--- src/rtl/pipeline_pkg.sv ---
`default_nettype none
// ============================================================================
//  Module      : pipeline_pkg
//  Description : Shared types and helpers for the RV32I pipeline hazard
//                controller. It holds the forwarding-select encoding, the
//                sequencer states, the scoreboard entry layout and the
//                register-match helper.
//  Revision    : 1.0 - initial release
// ============================================================================
package pipeline_pkg;

    // EX operand source select
    typedef enum logic [1:0] {
        FWD_RF = 2'b00,   // register file
        FWD_ME = 2'b01,   // ALU result held in EX/ME
        FWD_WB = 2'b10    // write-back data held in ME/WB
    } fwd_sel_e;

    // Hazard sequencer states
    typedef enum logic [1:0] {
        BOOT     = 2'b00,
        RUN      = 2'b01,
        LU_STALL = 2'b10
    } hz_state_e;

    // One scoreboard slot, mirroring a pipeline register's destination info
    typedef struct packed {
        logic [4:0] rd;
        logic       wr;
        logic       load;
    } sb_entry_t;

    // ru_data_src encoding that marks a load in the decoder
    localparam logic [1:0] RU_SRC_LOAD = 2'b01;

    localparam sb_entry_t c_SB_BUBBLE = '{rd: 5'd0, wr: 1'b0, load: 1'b0};

    // A producer matches a consumer operand only if it really writes a
    // non-x0 register and the consumer actually reads that operand.
    function automatic logic sb_hit(
        input logic [4:0] rd,
        input logic       wr,
        input logic [4:0] rs,
        input logic       use_rs
    );
        return wr && (rd != 5'd0) && (rd == rs) && use_rs;
    endfunction

endpackage
`default_nettype wire

--- src/rtl/hazard_scoreboard.sv ---
`default_nettype none
// ============================================================================
//  Module      : hazard_scoreboard
//  Description : Three-entry (EX/ME/WB) destination-register scoreboard that
//                shifts in lock-step with the pipeline registers, plus the
//                operand match logic that yields the next forwarding selects
//                and the load-use indication for the instruction in DE.
//  Ports       : clk, rst           clock, synchronous active-high reset
//                i_shift            advance the scoreboard (pipeline not frozen)
//                i_bubble           insert a bubble instead of the DE entry
//                i_de_rd/wr/load    destination info of the DE instruction
//                i_rs1/2, i_use_rs1/2  DE source operands and their use flags
//                o_fwd_a/b          forwarding selects for DE operands
//                o_load_use         EX holds a load that DE depends on
//  Revision    : 1.0 - initial release
// ============================================================================
module hazard_scoreboard
    import pipeline_pkg::*;
(
    input  logic       clk,
    input  logic       rst,
    input  logic       i_shift,
    input  logic       i_bubble,
    input  logic [4:0] i_de_rd,
    input  logic       i_de_wr,
    input  logic       i_de_load,
    input  logic [4:0] i_rs1,
    input  logic [4:0] i_rs2,
    input  logic       i_use_rs1,
    input  logic       i_use_rs2,
    output fwd_sel_e   o_fwd_a,
    output fwd_sel_e   o_fwd_b,
    output logic       o_load_use
);

    sb_entry_t r_ex;
    sb_entry_t r_me;
    sb_entry_t r_wb;

    logic w_ex_hit1;
    logic w_ex_hit2;
    logic w_me_hit1;
    logic w_me_hit2;

    always_ff @(posedge clk) begin
        if (rst) begin
            r_ex <= c_SB_BUBBLE;
            r_me <= c_SB_BUBBLE;
            r_wb <= c_SB_BUBBLE;
        end else if (i_shift) begin
            r_wb <= r_me;
            r_me <= r_ex;
            r_ex <= i_bubble ? c_SB_BUBBLE
                             : '{rd: i_de_rd, wr: i_de_wr, load: i_de_load};
        end
    end

    assign w_ex_hit1 = sb_hit(r_ex.rd, r_ex.wr, i_rs1, i_use_rs1);
    assign w_ex_hit2 = sb_hit(r_ex.rd, r_ex.wr, i_rs2, i_use_rs2);
    assign w_me_hit1 = sb_hit(r_me.rd, r_me.wr, i_rs1, i_use_rs1);
    assign w_me_hit2 = sb_hit(r_me.rd, r_me.wr, i_rs2, i_use_rs2);

    // A load in EX has no data to forward next cycle; that case becomes a
    // stall, so it falls through to the older ME entry here.
    function automatic fwd_sel_e pick_fwd(
        input logic ex_hit,
        input logic ex_load,
        input logic me_hit
    );
        if (ex_hit && !ex_load) begin
            return FWD_ME;
        end else if (me_hit) begin
            return FWD_WB;
        end
        return FWD_RF;
    endfunction

    assign o_fwd_a    = pick_fwd(w_ex_hit1, r_ex.load, w_me_hit1);
    assign o_fwd_b    = pick_fwd(w_ex_hit2, r_ex.load, w_me_hit2);
    assign o_load_use = r_ex.load && (w_ex_hit1 || w_ex_hit2);

    // The WB slot mirrors ME/WB for observability only: a WB producer
    // colliding with a DE read is resolved by register-file write-through.
    logic w_unused;
    assign w_unused = &{1'b0, r_me.load, r_wb};

endmodule
`default_nettype wire

--- src/rtl/pipeline_hazard_ctrl.sv ---
`default_nettype none
// ============================================================================
//  Module      : pipeline_hazard_ctrl
//  Description : Central hazard sequencer for the 5-stage RV32I pipeline.
//                Flushes the pipe for BOOT_CYCLES after reset, stalls one
//                cycle on load-use, flushes IF/DE and DE/EX on taken
//                branches, freezes everything on ext_stall, drives the EX
//                operand forwarding selects and counts stall/flush events.
//  Ports       : clk, reset             clock, synchronous active-high reset
//                de_*                   operand/destination info of DE instr
//                ex_branch_taken        taken branch/jump resolved in EX
//                ext_stall              external freeze request
//                pc_en, if_de_en        PC and IF/DE register enables
//                *_flush                bubble insert per pipeline register
//                pipe_freeze            hold all pipeline registers
//                fwd_a_sel, fwd_b_sel   EX operand source selects
//                stall_cnt, flush_cnt   performance counters
//  Revision    : 1.0 - initial release
// ============================================================================
module pipeline_hazard_ctrl
    import pipeline_pkg::*;
#(
    parameter int BOOT_CYCLES = 4,
    parameter int CNT_W       = 32
) (
    input  logic             clk,
    input  logic             reset,
    input  logic [4:0]       de_rs1,
    input  logic [4:0]       de_rs2,
    input  logic             de_use_rs1,
    input  logic             de_use_rs2,
    input  logic [4:0]       de_rd,
    input  logic             de_ru_write,
    input  logic             de_is_load,
    input  logic             ex_branch_taken,
    input  logic             ext_stall,
    output logic             pc_en,
    output logic             if_de_en,
    output logic             if_de_flush,
    output logic             de_ex_flush,
    output logic             ex_me_flush,
    output logic             me_wb_flush,
    output logic             pipe_freeze,
    output logic [1:0]       fwd_a_sel,
    output logic [1:0]       fwd_b_sel,
    output logic [CNT_W-1:0] stall_cnt,
    output logic [CNT_W-1:0] flush_cnt
);

    localparam int c_BOOT_W = (BOOT_CYCLES > 1) ? $clog2(BOOT_CYCLES) : 1;
    localparam logic [c_BOOT_W-1:0] c_BOOT_LAST = c_BOOT_W'(BOOT_CYCLES - 1);

    hz_state_e          r_state;
    hz_state_e          w_state_nxt;
    logic [c_BOOT_W-1:0] r_boot_cnt;
    fwd_sel_e           r_fwd_a;
    fwd_sel_e           r_fwd_b;
    fwd_sel_e           w_fwd_a;
    fwd_sel_e           w_fwd_b;
    logic               w_load_use;
    logic               w_stall_inc;
    logic               w_flush_inc;
    logic [CNT_W-1:0]   r_stall_cnt;
    logic [CNT_W-1:0]   r_flush_cnt;

    hazard_scoreboard u_scoreboard (
        .clk        (clk),
        .rst        (reset),
        .i_shift    (!pipe_freeze),
        .i_bubble   (de_ex_flush),
        .i_de_rd    (de_rd),
        .i_de_wr    (de_ru_write),
        .i_de_load  (de_is_load),
        .i_rs1      (de_rs1),
        .i_rs2      (de_rs2),
        .i_use_rs1  (de_use_rs1),
        .i_use_rs2  (de_use_rs2),
        .o_fwd_a    (w_fwd_a),
        .o_fwd_b    (w_fwd_b),
        .o_load_use (w_load_use)
    );

    always_ff @(posedge clk) begin
        if (reset) begin
            r_state     <= BOOT;
            r_boot_cnt  <= c_BOOT_LAST;
            r_fwd_a     <= FWD_RF;
            r_fwd_b     <= FWD_RF;
            r_stall_cnt <= '0;
            r_flush_cnt <= '0;
        end else begin
            r_state <= w_state_nxt;
            if (r_state == BOOT && r_boot_cnt != '0) begin
                r_boot_cnt <= r_boot_cnt - 1'b1;
            end
            // Selects travel with the instruction into EX; a bubble reads
            // nothing, so it gets the register-file default.
            if (!pipe_freeze) begin
                r_fwd_a <= de_ex_flush ? FWD_RF : w_fwd_a;
                r_fwd_b <= de_ex_flush ? FWD_RF : w_fwd_b;
            end
            if (w_stall_inc) begin
                r_stall_cnt <= r_stall_cnt + 1'b1;
            end
            if (w_flush_inc) begin
                r_flush_cnt <= r_flush_cnt + 1'b1;
            end
        end
    end

    // Priority in RUN/LU_STALL: freeze > taken branch > load-use.
    always_comb begin
        w_state_nxt = r_state;
        pc_en       = 1'b1;
        if_de_en    = 1'b1;
        if_de_flush = 1'b0;
        de_ex_flush = 1'b0;
        ex_me_flush = 1'b0;
        me_wb_flush = 1'b0;
        pipe_freeze = 1'b0;
        w_stall_inc = 1'b0;
        w_flush_inc = 1'b0;
        case (r_state)
            BOOT: begin
                if_de_flush = 1'b1;
                de_ex_flush = 1'b1;
                ex_me_flush = 1'b1;
                me_wb_flush = 1'b1;
                if (r_boot_cnt == '0) begin
                    w_state_nxt = RUN;
                end
            end
            RUN, LU_STALL: begin
                if (ext_stall) begin
                    pipe_freeze = 1'b1;
                    pc_en       = 1'b0;
                    if_de_en    = 1'b0;
                end else if (ex_branch_taken) begin
                    if_de_flush = 1'b1;
                    de_ex_flush = 1'b1;
                    w_flush_inc = 1'b1;
                    w_state_nxt = RUN;
                end else if (r_state == RUN && w_load_use) begin
                    // Hold PC and DE, push a bubble behind the load.
                    pc_en       = 1'b0;
                    if_de_en    = 1'b0;
                    de_ex_flush = 1'b1;
                    w_stall_inc = 1'b1;
                    w_state_nxt = LU_STALL;
                end else begin
                    w_state_nxt = RUN;
                end
            end
            default: begin
                w_state_nxt = BOOT;
            end
        endcase
    end

    assign fwd_a_sel = r_fwd_a;
    assign fwd_b_sel = r_fwd_b;
    assign stall_cnt = r_stall_cnt;
    assign flush_cnt = r_flush_cnt;

endmodule
`default_nettype wire

--- config.mk ---
export PLATFORM = ihp-sg13g2
export DESIGN_NAME = pipeline_hazard_ctrl
export DESIGN_NICKNAME = d
export VERILOG_FILES = /design/src/rtl/pipeline_pkg.sv /design/src/rtl/hazard_scoreboard.sv /design/src/rtl/pipeline_hazard_ctrl.sv
export SDC_FILE = /design/constraint.sdc
export NUM_CORES = 1
export LEC_CHECK = 0
export ABC_AREA = 1
export BUFFER_PORTS_ARGS = -buffer_cell sg13g2_buf_2
export CORE_MARGIN = 25
export CORE_UTILIZATION = 29
export DETAILED_ROUTE_END_ITERATION = 8
export GPL_TIMING_DRIVEN = 0
export MAX_ROUTING_LAYER = Metal4
export SETUP_SLACK_MARGIN = 0.02
export SYNTH_ARGS = -nofsm -noshare
export SYNTH_HDL_FRONTEND = slang
export SYNTH_SLANG_ARGS = --single-unit
--- constraint.sdc ---
create_clock -name clk -period 3 [get_ports clk]
set_input_delay 0.6 -clock clk [delete_from_list [all_inputs] [get_ports clk]]
set_output_delay 0.6 -clock clk [all_outputs]
set_load 0.005 [all_outputs]
After elaboration in Yosys (flattened, before gate mapping). Index checks and enable logic that the tools add are counted.

Flip-flop bits (word level): 85. Input port bits: 23. Output and inout port bits: 75.

Mux-type cells: 36. Equality and inequality tests: 8. Reduce and logical (&&, ||, !) cells: 24. $add $sub $neg: 3.

Operator list (count): $add A32 B1 Y32 const B (2); $mux W2 (12); $eq A5 B5 Y1 (4); $mux W1 (20); $logic_and A1 B1 Y1 (15); $reduce_bool A5 Y1 (2); $mux W7 (1); $logic_not A2 Y1 (2); $pmux W1 S2 (2); $pmux W2 S2 (1); $eq A2 B1 Y1 const B (1); $eq A2 B2 Y1 const B (1); $ne A2 B1 Y1 const B (1); $ne A2 B2 Y1 const B (1); $reduce_and A2 Y1 (1); $reduce_bool A2 Y1 (1); $reduce_or A2 Y1 (1); $sub A2 B1 Y2 const B (1); $logic_not A1 Y1 (1); $logic_or A1 B1 Y1 (1).

Depth between registers and ports, before layout. Gate-level depths: netlist (run 1).

Word-level depth: 12. Gate-level depth with buffers: 22. Depth with buffers taken out: 20.

Cells and area by module. Synthesis (run 1) repeated with hierarchy kept, for this count alone.

Cell total of the unflattened synthesis: 547. Area total of the unflattened synthesis: 7932.3 µm².

Modules (own cells, without submodules): pipeline_hazard_ctrl (cells an instance 408, instances 1, area an instance 6227.0 µm², sequential area each 3527.2 µm²); hazard_scoreboard (cells an instance 139, instances 1, area an instance 1705.3 µm², sequential area each 636.9 µm²).

Worst setup path after synthesis (run 1). Ideal clock, no wire load.

Path type: input to register. Start point: input port ex_branch_taken. End point: register r_flush_cnt[29], in the netlist flush_cnt[29]. Data required time: 2.880 ns. Buffers on the path: 0. Cell stages on the path: 16. Arrival time: 2.307 ns. Setup slack: 0.573 ns. Library setup time: 0.120 ns. Path through: inv_1 nor2_1 nor2b_2 nand3_1 nor3_2 nand4_1 nor3_2 nand4_1 nor3_2 nand3_1 nor3_2 nand3_1 nor3_2 nand2_2 nand2b_2 nor2b_2.

Word-level cells in the longest chain between the ends: 3.

Ends and longest elaborated chain: from (decl) (line pipeline_hazard_ctrl.sv:35) `input logic ex_branch_taken,`; $mux W1 (line pipeline_hazard_ctrl.sv:138) `end else if (ex_branch_taken) begin`; $mux W1 (line pipeline_hazard_ctrl.sv:134) `if (ext_stall) begin`; $mux W1 (line pipeline_hazard_ctrl.sv:123) `case (r_state)`; to (signal assigned) (line pipeline_hazard_ctrl.sv:106) `r_flush_cnt <= r_flush_cnt + 1'b1;`; to (decl) (line pipeline_hazard_ctrl.sv:64) `logic [CNT_W-1:0] r_flush_cnt;`.

Every way passes these cells. A chain may end at the register's enable or synchronous reset.

Final worst setup path (run 1).
Start point: input port de_rs1[2]. End point: register r_stall_cnt[28], in the netlist stall_cnt[28].

Word-level cells in the longest chain between the ends: 10.

Ends and longest elaborated chain: from (decl) (line pipeline_hazard_ctrl.sv:28) `input logic [4:0] de_rs1,`; $eq A5 B5 Y1 (line pipeline_pkg.sv:46) `return wr && (rd != 5'd0) && (rd == rs) && use_rs;`; $logic_and A1 B1 Y1 (2 in series) (line pipeline_pkg.sv:46); $logic_or A1 B1 Y1 (line hazard_scoreboard.sv:80) `assign o_load_use = r_ex.load && (w_ex_hit1 || w_ex_hit2);`; $logic_and A1 B1 Y1 (line hazard_scoreboard.sv:80); $logic_and A1 B1 Y1 (line pipeline_hazard_ctrl.sv:143) `end else if (r_state == RUN && w_load_use) begin`; $mux W1 (line pipeline_hazard_ctrl.sv:143); $mux W1 (line pipeline_hazard_ctrl.sv:138); $mux W1 (line pipeline_hazard_ctrl.sv:134); $mux W1 (line pipeline_hazard_ctrl.sv:123); to (signal assigned) (line pipeline_hazard_ctrl.sv:103) `r_stall_cnt <= r_stall_cnt + 1'b1;`; to (decl) (line pipeline_hazard_ctrl.sv:63) `logic [CNT_W-1:0] r_stall_cnt;`.

Every way passes these cells.

==> results of run 1 <==
==> power breakdown <==
part / switching, mW / total, mW / internal, mW
combinational: 0.116 / 0.185 / 0.0694
clock: 0.374 / 1.18 / 0.808
sequential: 0.0180 / 1.59 / 1.58
total: 0.508 / 2.96 / 2.45
==> cell usage after synthesis, drive strengths merged <==
master and instances:
nand3 12, dfrbpq 85, nor2b 15, nor2 95
nor4 3, nand4 18, nand2 56, inv 70
tiehi 1, nand3b 1, a22oi 8, o21ai 15
or3 1, a21oi 21, nand2b 6, buf 15
xnor2 10, nor3 77, xor2 5, and2 4
==> stage by stage <==
stage,setup slack [ns],power (mW),hold WS (ns),cells,area (um2)
2_1_floorplan,0.573,1.72,0.268,602,8400
3_3_place_gp,0.130,1.78,0.281,698,9270
3_5_place_dp,0.0415,1.79,0.284,710,9360
4_1_cts,0.354,3.00,0.292,738,10200
5_1_grt,0.0309,3.07,0.303,738,10200
6_report,0.348,2.96,0.288,738,10200
==> routing by layer <==
metal,wire (um),up-vias
Metal1,-,2099
Metal2,9460,1552
Metal3,7010,26
Metal4,227,0
Metal5,0,-
==> cells by family after synthesis <==
kind of cell,count (synthesis)
AND/OR/NAND/NOR,288
flip-flops,85
buffers and inverters,85
other,1
AO/OA/AOI/OAI,44
XOR/XNOR,15
==> area by class of cell <==
type | count | share of cell area
Sequential cell | 85 | 0.410
Multi-Input combinational cell | 347 | 0.307
Timing Repair Buffer | 108 | 0.0943
Clock buffer | 17 | 0.0737
Tie cell | 85 | 0.0607
Inverter | 70 | 0.0375
Buffer | 15 | 0.0111
Clock inverter | 11 | 0.00589
==> critical path: stages <==
cell and delay (ns):
buf_2 0.07, xnor2_1 0.09, nand2_1 0.06, nor3_1 0.12, nand2b_1 0.10, nand2_1 0.08, nand4_1 0.12, buf_2 0.11
buf_1 0.15, nor3_2 0.19, nand4_1 0.14, nor3_1 0.18, nand4_1 0.20, nor3_1 0.22, nand2_1 0.11, nor2b_2 0.13
nand2_1 0.07, nand2_1 0.04, nor2_1 0.04
==> registers in the layout (all words and copies together) (netlist names) <==
| signal | count |
|---|---|
| r_boot_cnt | 2 |
| flush_cnt | 32 |
| stall_cnt | 32 |
| u_scoreboard.r_ex | 7 |
| fwd_b_sel | 2 |
| fwd_a_sel | 2 |
| u_scoreboard.r_me | 6 |
| r_state | 2 |
==> worst max path at each step <==
stage                         start                         end  slack (ns)  cells after the start
floorplan           ex_branch_taken  flush_cnt[29]$_SDFFE_PP0P_        0.57                     16
global route              de_rs1[2]  stall_cnt[29]$_SDFFE_PP0P_        0.03                     19
detailed placement        de_rs1[2]  stall_cnt[27]$_SDFFE_PP0P_        0.04                     19
CTS                       de_rs1[2]  stall_cnt[27]$_SDFFE_PP0P_        0.35                     19
finish                    de_rs1[2]  stall_cnt[28]$_SDFFE_PP0P_        0.35                     19
global placement    ex_branch_taken  flush_cnt[29]$_SDFFE_PP0P_        0.13                     17
==> flow_metrics.env, run 1 <==
export IMPL_setup_viol=0
export IMPL_cts_num_sinks=85
export IMPL_critPathMaxFanout=8
export IMPL_yosys_area_top_type="dfrbpq_1"
export IMPL_hold_viol=0
export IMPL_start_util=0.301
export IMPL_synthMuxAreaShare=0
export IMPL_drv_cap=0
export IMPL_synth_comb_area_leader="simple AND/OR/NAND/NOR gates"
export IMPL_n_tap_cell=0
export IMPL_die_h_um=214
export IMPL_final_antenna_net_count=0
export IMPL_slew_limit_headroom=0.902
export IMPL_min_to="r_boot_cnt[1]$_SDFFE_PP1P_"
export IMPL_first_pass_iters=4
export IMPL_wirelength_um=16700
export IMPL_end_kind="flop"
export IMPL_fillers=1690
export IMPL_multiInputGateArea_um2=3120
export IMPL_skew_ns=0.00377
export IMPL_worst_slew_pin_slew_ns=0.247
export IMPL_grt_most_used_layer="Metal2"
export IMPL_timing_rr_end="stall_cnt[28]$_SDFFE_PP0P_"
export IMPL_ios=98
export IMPL_syn_area_um2=7790
export IMPL_place_congestion=0.642
export IMPL_synth_seq_area_share=0.535
export IMPL_cts_setup_buffers=0
export IMPL_io_buffer_count=96
export IMPL_rsz0062_at_grt="no"
export IMPL_synth_distinct_cells=25
export IMPL_coreArea_um2=25900
export IMPL_yosys_area_share_simple=0.320
export IMPL_synthToLayoutAreaGrowth_pct=30.5
export IMPL_cts_root_buf="buf_8"
export IMPL_synthXorXnorAreaFrac=0.0280
export IMPL_ctsHoldBuffers=0
export IMPL_synth_compound_area_frac=0.0531
export IMPL_synth_warnings=1
export IMPL_cts_tree="done"
export IMPL_layout_common_cells="buf_2 (98), nor2_1 (95), dfrbpq_1 (85), tiehi (85), inv_1 (81)"
export IMPL_grt_remaining_overflow=0
export IMPL_power_density_nw_per_um2=291
export IMPL_cts_resized=0
export IMPL_critPathRequiredTime_ns=3.18
export IMPL_track_usage=0.0698
export IMPL_vias_per_cell=4.98
export IMPL_grt_pass1_wl_um=25700
export IMPL_rows=42
export IMPL_period_share=0.884
export IMPL_wl_per_cell_um=22.6
export IMPL_grt_use_metal2=0.128
export IMPL_finalCriticalPeriod_ns=2.65
export IMPL_status="finished with violations"
export IMPL_hp_start="r_boot_cnt[1]$_SDFFE_PP1P_"
export IMPL_htree_levels=4
export IMPL_violations="fanout limit"
export IMPL_gr_usage_metal3=0.0778
export IMPL_numCtsBuffers=17
export IMPL_synthTopCellsByArea="dfrbpq_1 (53%), nor2_1 (8.9%), nor3_1 (7.6%)"
export IMPL_leakagePower_nw=1020
export IMPL_synth_seq_cells=85
export IMPL_whs_path_depth=2
export IMPL_dieArea_um2=45700
export IMPL_drive_above_1_share=0.179
export IMPL_nNetsFinal=752
export IMPL_grt_max_degree=17
export IMPL_reg2regPathDepth=19
export IMPL_final_core_util=0.392
export IMPL_netlist_instances=518
export IMPL_path_class="input pin to flop"
export IMPL_reg2reg_from="u_scoreboard.r_ex[3]$_SDFFE_PP0N_"
export IMPL_hpwl_um=13700
export IMPL_seq_area_um2=4160
export IMPL_slew_violations=0
export IMPL_synth_top_area_frac=0.535
export IMPL_n_antenna_cell=0
export IMPL_start_kind="input pin"
export IMPL_final_common_cell="buf_2"
export IMPL_fmax_mhz=377
export IMPL_route_detailed_drc=0
export IMPL_fin_setup_tns_ns=0
export IMPL_crit_arrival_ns=2.83
export IMPL_clk_pin_slew_ns=0.03
export IMPL_vdd_drop_max_mv=4.06
export IMPL_syn_area_per_cell_um2=15.0
export IMPL_clockBufferDepth=2
export IMPL_drv_fanout=1
export IMPL_vias=3677
export IMPL_grt_pass1_vias=3866
export IMPL_hp_class="flop to flop"
export IMPL_first_iter_violations=123
export IMPL_grtUsagemetal4=0.00116
export IMPL_die_x_um=214
export IMPL_antenna_found_initial=0
export IMPL_clk_latency_ns=0.30
export IMPL_reg2reg_slack_ns=0.43
No activity file was read; power rests on OpenSTA's default activity.
==> run 2, diff against run 1 <==
--- a/config.mk
+++ b/config.mk
@@ -8,7 +8,7 @@
 export ABC_AREA = 1
 export BUFFER_PORTS_ARGS = -buffer_cell sg13g2_buf_2
 export CORE_MARGIN = 25
-export CORE_UTILIZATION = 29
+export CORE_UTILIZATION = 40
 export DETAILED_ROUTE_END_ITERATION = 8
 export GPL_TIMING_DRIVEN = 0
 export MAX_ROUTING_LAYER = Metal4
==> run 2 against run 1 <==
Net effect:
- the run still ends with fanout limit unresolved
- die area decreased by 21%
- sequential power about the same
- clock skew increased by 0.013 ns
- critical path type unchanged
==> flow_metrics.env, run 2 (synthesis results as in run 1) <==
export IMPL_status="finished with violations"
export IMPL_violations="fanout limit"
export IMPL_worst_slew_pin_slew_ns=0.252
export IMPL_route_detailed_drc=0
export IMPL_end_kind="flop"
export IMPL_wl_metal2_um=9410
export IMPL_drv_fanout=1
export IMPL_hpwl_um=13200
export IMPL_grt_pass1_vias=3955
export IMPL_hp_class="flop to flop"
export IMPL_stdcell_area_um2=10200
export IMPL_dpl_cell_area_um2=9360
export IMPL_coreArea_um2=18900
export IMPL_fin_setup_tns_ns=0
export IMPL_final_antenna_net_count=0
export IMPL_die_x_um=190
export IMPL_antenna_found_initial=0
export IMPL_final_cells=738
export IMPL_hold_slack_ns=0.287
export IMPL_start_util=0.413
export IMPL_die_h_um=190
export IMPL_drive_above_1_share=0.180
export IMPL_n_tap_cell=0
export IMPL_ios=98
export IMPL_dieArea_um2=35900
export IMPL_ctsHoldBuffers=0
export IMPL_cts_tree="done"
export IMPL_numCtsBuffers=17
export IMPL_setup_viol=0
export IMPL_final_core_util=0.539
export IMPL_finalPower_mw=2.96
export IMPL_layout_common_cells="buf_2 (98), nor2_1 (95), dfrbpq_1 (85), tiehi (85), inv_1 (81)"
export IMPL_cts_root_buf="buf_8"
export IMPL_start_kind="input pin"
export IMPL_vias_per_cell=5.14
export IMPL_pre_cts_slack_ns=0.0603
export IMPL_wirelength_um=16400
export IMPL_hold_viol=0
export IMPL_n_antenna_cell=0
export IMPL_slew_violations=0
export IMPL_finalCriticalPeriod_ns=2.58
export IMPL_synthToLayoutAreaGrowth_pct=30.6
export IMPL_slew_limit_headroom=0.900
export IMPL_rows=36
export IMPL_cts_num_sinks=85
export IMPL_vdd_drop_max_mv=12.3
export IMPL_grt_remaining_overflow=0
export IMPL_nNetsFinal=752
export IMPL_placedCellCount=710
export IMPL_fmax_mhz=387
export IMPL_first_pass_iters=4
export IMPL_crit_arrival_ns=2.76
export IMPL_wl_metal3_um=6730
export IMPL_fillers=1103
export IMPL_drv_cap=0
export IMPL_wl_per_cell_um=22.2
export IMPL_routed_wl_metal4_um=224
export IMPL_rsz0062_at_grt="no"
export IMPL_io_buffer_count=96
export IMPL_place_congestion=0.664
export IMPL_clk_pin_slew_ns=0.03
export IMPL_grt_max_degree=17
export IMPL_critPathRequiredTime_ns=3.17
export IMPL_first_iter_violations=163
export IMPL_grt_pass1_wl_um=25700
export IMPL_power_density_nw_per_um2=291
export IMPL_skew_ns=0.0171
export IMPL_critPathMaxFanout=6
export IMPL_track_usage=0.0875
export IMPL_htree_levels=4
export IMPL_seq_area_um2=4160
export IMPL_leakagePower_nw=589
export IMPL_path_class="input pin to flop"
export IMPL_vias=3796
export IMPL_setup_slack_ns=0.417
export IMPL_final_common_cell="buf_2"
export IMPL_period_share=0.861
export IMPL_clockBufferDepth=2
export IMPL_multiInputGateArea_um2=3130
export IMPL_clk_latency_ns=0.30
==> run 2: cell count changes in the layout (fill, tap and decap cells not counted) <==
cell / before / now
nor3_2: 12 / 13
nor3_1: 65 / 64
==> run 2: worst max-delay path, stage by stage <==
cell and delay [ns]:
buf_2 0.05, inv_1 0.04, nor2_1 0.06, nor2b_2 0.17
nand3_1 0.14, nor3_2 0.13, nand4_1 0.17, nor3_2 0.14
nand4_1 0.17, nor3_2 0.14, nand3_1 0.19, nor3_2 0.15
nand3_1 0.18, nor3_2 0.20, nand2_2 0.09, nand2b_2 0.04
nor2b_2 0.09
==> run 2: path summary, 6_finish.rpt <==
path | start | end | slack, ns | depth (start not counted)
setup reg to reg | r_state[1]$_SDFFE_PP0P_ | flush_cnt[29]$_SDFFE_PP0P_ | 0.53 | 15
setup / recovery | ex_branch_taken | flush_cnt[29]$_SDFFE_PP0P_ | 0.42 | 17
hold / removal | r_boot_cnt[1]$_SDFFE_PP1P_ | r_boot_cnt[1]$_SDFFE_PP1P_ | 0.29 | 2
hold reg to reg | r_boot_cnt[1]$_SDFFE_PP1P_ | r_boot_cnt[1]$_SDFFE_PP1P_ | 0.29 | 2
==> run 2: area by class of cell <==
cell class	count	share of cell area
tie cells	85	0.0606
plain buffers	15	0.0111
multi-input cells	347	0.308
clock inverters	11	0.00589
flip-flops and latches	85	0.409
inverters	70	0.0375
repair buffers	108	0.0942
clock buffers	17	0.0737
==> run 2: repair_timing <==
action | CTS | global route
endpoints found under the setup margin | 0 | 3
setup buffers | 0 | 0
resized for setup | 0 | 1
==> run 2: where the power goes <==
part | total [mW] | internal, mW | switching [mW]
Sequential | 1.59 | 1.58 | 0.0181
Clock | 1.18 | 0.808 | 0.370
Combinational | 0.184 | 0.0693 | 0.115
==> run 2: routing by layer <==
layer | GRT usage | part of all wire
Metal2 | 0.167 | 0.58
Metal4 | 0 | 0.014
Metal5 | - | 0
Metal3 | 0.0933 | 0.41
==> run 3, diff against run 2 <==
--- a/config.mk
+++ b/config.mk
@@ -8,10 +8,11 @@
 export ABC_AREA = 1
 export BUFFER_PORTS_ARGS = -buffer_cell sg13g2_buf_2
 export CORE_MARGIN = 25
-export CORE_UTILIZATION = 40
+export CORE_UTILIZATION = 50
 export DETAILED_ROUTE_END_ITERATION = 8
 export GPL_TIMING_DRIVEN = 0
 export MAX_ROUTING_LAYER = Metal4
+export PLACE_DENSITY = 0.75
 export SETUP_SLACK_MARGIN = 0.02
 export SYNTH_ARGS = -nofsm -noshare
 export SYNTH_HDL_FRONTEND = slang
==> run 3 against run 2 <==
Net effect:
- the run still ends with fanout limit unresolved
- non-clock buffer count is the same
- flip-flop and latch count unchanged
- critical path depth rose by 1
- worst setup slack worse by 0.011 ns
- via count decreased by 0.68%
- fmax down 0.43%
- power is 16% lower
- clock-buffer cell count unchanged
- die area down 15%
- hold slack gained 0.011 ns
- combinational power barely moved
==> flow_metrics.env, run 3 (synthesis results as in run 1) <==
export IMPL_fin_setup_tns_ns=0
export IMPL_coreArea_um2=15000
export IMPL_antenna_found_initial=0
export IMPL_drv_cap=0
export IMPL_clk_pin_slew_ns=0.03
export IMPL_die_x_um=175
export IMPL_crit_arrival_ns=2.81
export IMPL_rsz0062_at_grt="no"
export IMPL_wl_metal3_um=6600
export IMPL_final_antenna_net_count=0
export IMPL_numCtsBuffers=17
export IMPL_setup_viol=0
export IMPL_ios=98
export IMPL_setup_slack_ns=0.406
export IMPL_violations="fanout limit"
export IMPL_critPathRequiredTime_ns=3.21
export IMPL_fmax_mhz=385
export IMPL_wl_per_cell_um=21.0
export IMPL_first_iter_violations=252
export IMPL_rows=32
export IMPL_sw_frac_of_total=0.173
export IMPL_leakagePower_nw=367
export IMPL_start_util=0.518
export IMPL_fillers=809
export IMPL_dieArea_um2=30600
export IMPL_wl_metal2_um=8640
export IMPL_final_common_cell="buf_2"
export IMPL_wirelength_um=15500
export IMPL_cts_tree="done"
export IMPL_start_kind="input pin"
export IMPL_critPathMaxFanout=8
export IMPL_die_h_um=175
export IMPL_worst_slew_pin_slew_ns=0.271
export IMPL_seq_area_um2=4160
export IMPL_status="finished with violations"
export IMPL_grt_pass1_wl_um=25200
export IMPL_vdd_drop_max_mv=3.18
export IMPL_grt_pass1_vias=4006
export IMPL_period_share=0.865
export IMPL_vias=3770
export IMPL_cts_resized=0
export IMPL_slew_violations=0
export IMPL_power_density_nw_per_um2=253
export IMPL_layout_common_cells="buf_2 (98), nor2_1 (95), dfrbpq_1 (85), tiehi (85), inv_1 (81)"
export IMPL_cts_setup_buffers=0
export IMPL_multiInputGateArea_um2=3120
export IMPL_track_usage=0.0988
export IMPL_combPwrFrac=0.074
export IMPL_n_tap_cell=0
export IMPL_p_seq_frac=0.640
export IMPL_p_switching_uw=429
export IMPL_grt_remaining_overflow=0
export IMPL_place_congestion=0.681
export IMPL_p_int_mw=2.06
export IMPL_io_buffer_count=96
export IMPL_grt_max_degree=17
export IMPL_hpwl_um=12800
export IMPL_nNetsFinal=752
export IMPL_skew_ns=0.00240
export IMPL_clkPwrFrac=0.285
export IMPL_slew_limit_headroom=0.892
export IMPL_end_kind="flop"
export IMPL_ctsHoldBuffers=0
export IMPL_drv_fanout=1
export IMPL_first_pass_iters=4
export IMPL_pre_cts_slack_ns=0.0948
export IMPL_vias_per_cell=5.11
export IMPL_routed_wl_metal4_um=245
export IMPL_path_class="input pin to flop"
export IMPL_cts_root_buf="buf_4"
export IMPL_hold_viol=0
export IMPL_clk_latency_ns=0.33
export IMPL_route_detailed_drc=0
export IMPL_synthToLayoutAreaGrowth_pct=25.9
export IMPL_cts_num_sinks=85
export IMPL_drive_above_1_share=0.179
export IMPL_n_antenna_cell=0
export IMPL_hp_class="flop to flop"
export IMPL_finalCriticalPeriod_ns=2.59
export IMPL_htree_levels=4
export IMPL_clockBufferDepth=2
## run 3: changes by cell type in the layout (fill, tap and decap cells not counted)
cell	previous run	this run
buf_16	16	0
buf_4	0	1
buf_8	1	16
nor3_1	64	65
nor3_2	13	12
## run 3: metrics by stage
step	instances	cell area, um2	hold slack, ns	util	total power [mW]
2_1_floorplan	602	8400	0.268	-	1.72
3_3_place_gp	698	9270	0.281	0.616	1.78
3_5_place_dp	710	9360	0.291	0.622	1.79
4_1_cts	738	9810	0.301	0.652	2.51
5_1_grt	738	9810	0.316	0.652	2.58
6_report	738	9810	0.298	0.652	2.48
## run 3: worst max-delay path, cell delays in order
cell,delay (ns)
buf_2,0.07
xnor2_1,0.09
nand2_1,0.07
nor3_1,0.12
nand2b_1,0.11
nand2_1,0.08
nand4_1,0.10
buf_2,0.10
buf_1,0.14
nor3_2,0.19
nand4_1,0.13
nor3_1,0.20
nand4_1,0.20
nor3_1,0.23
nand2_1,0.10
nor2b_2,0.12
a21oi_1,0.09
nor2_1,0.06
## run 3: layout make-up
cell class | count | area share
buffer | 15 | 0.0115
clock buffer | 17 | 0.0400
clock inverter | 11 | 0.00611
inverter | 70 | 0.0389
multi-input combinational | 347 | 0.318
sequential | 85 | 0.425
tie | 85 | 0.0629
timing repair buffer | 108 | 0.0977
## run 3: routing by layer
layer | global-route usage | vias up | share of wire
Metal5 | - | - | 0
Metal4 | 0.00160 | 0 | 0.016
Metal3 | 0.108 | 51 | 0.43
Metal2 | 0.184 | 1622 | 0.56
Metal1 | - | 2097 | -
## run 3: final timing paths
| kind | start | to | slack, ns | cells after the start |
|---|---|---|---|---|
| min reg2reg | r_boot_cnt[1]$_SDFFE_PP1P_ | r_boot_cnt[1]$_SDFFE_PP1P_ | 0.30 | 2 |
| max | de_rs1[2] | stall_cnt[28]$_SDFFE_PP0P_ | 0.41 | 18 |
| min | r_boot_cnt[1]$_SDFFE_PP1P_ | r_boot_cnt[1]$_SDFFE_PP1P_ | 0.30 | 2 |
| max reg2reg | u_scoreboard.r_ex[3]$_SDFFE_PP0N_ | stall_cnt[28]$_SDFFE_PP0P_ | 0.47 | 18 |
## run 3: power by group through the flow
stage | sequential, mW | clock (mW) | combinational, mW
6_report | 1.59 | 0.709 | 0.185
5_1_grt | 1.59 | 0.782 | 0.209
4_1_cts | 1.59 | 0.732 | 0.184
3_5_place_dp | 1.61 | 0 | 0.183
3_3_place_gp | 1.61 | 0 | 0.172
2_1_floorplan | 1.60 | 0 | 0.114
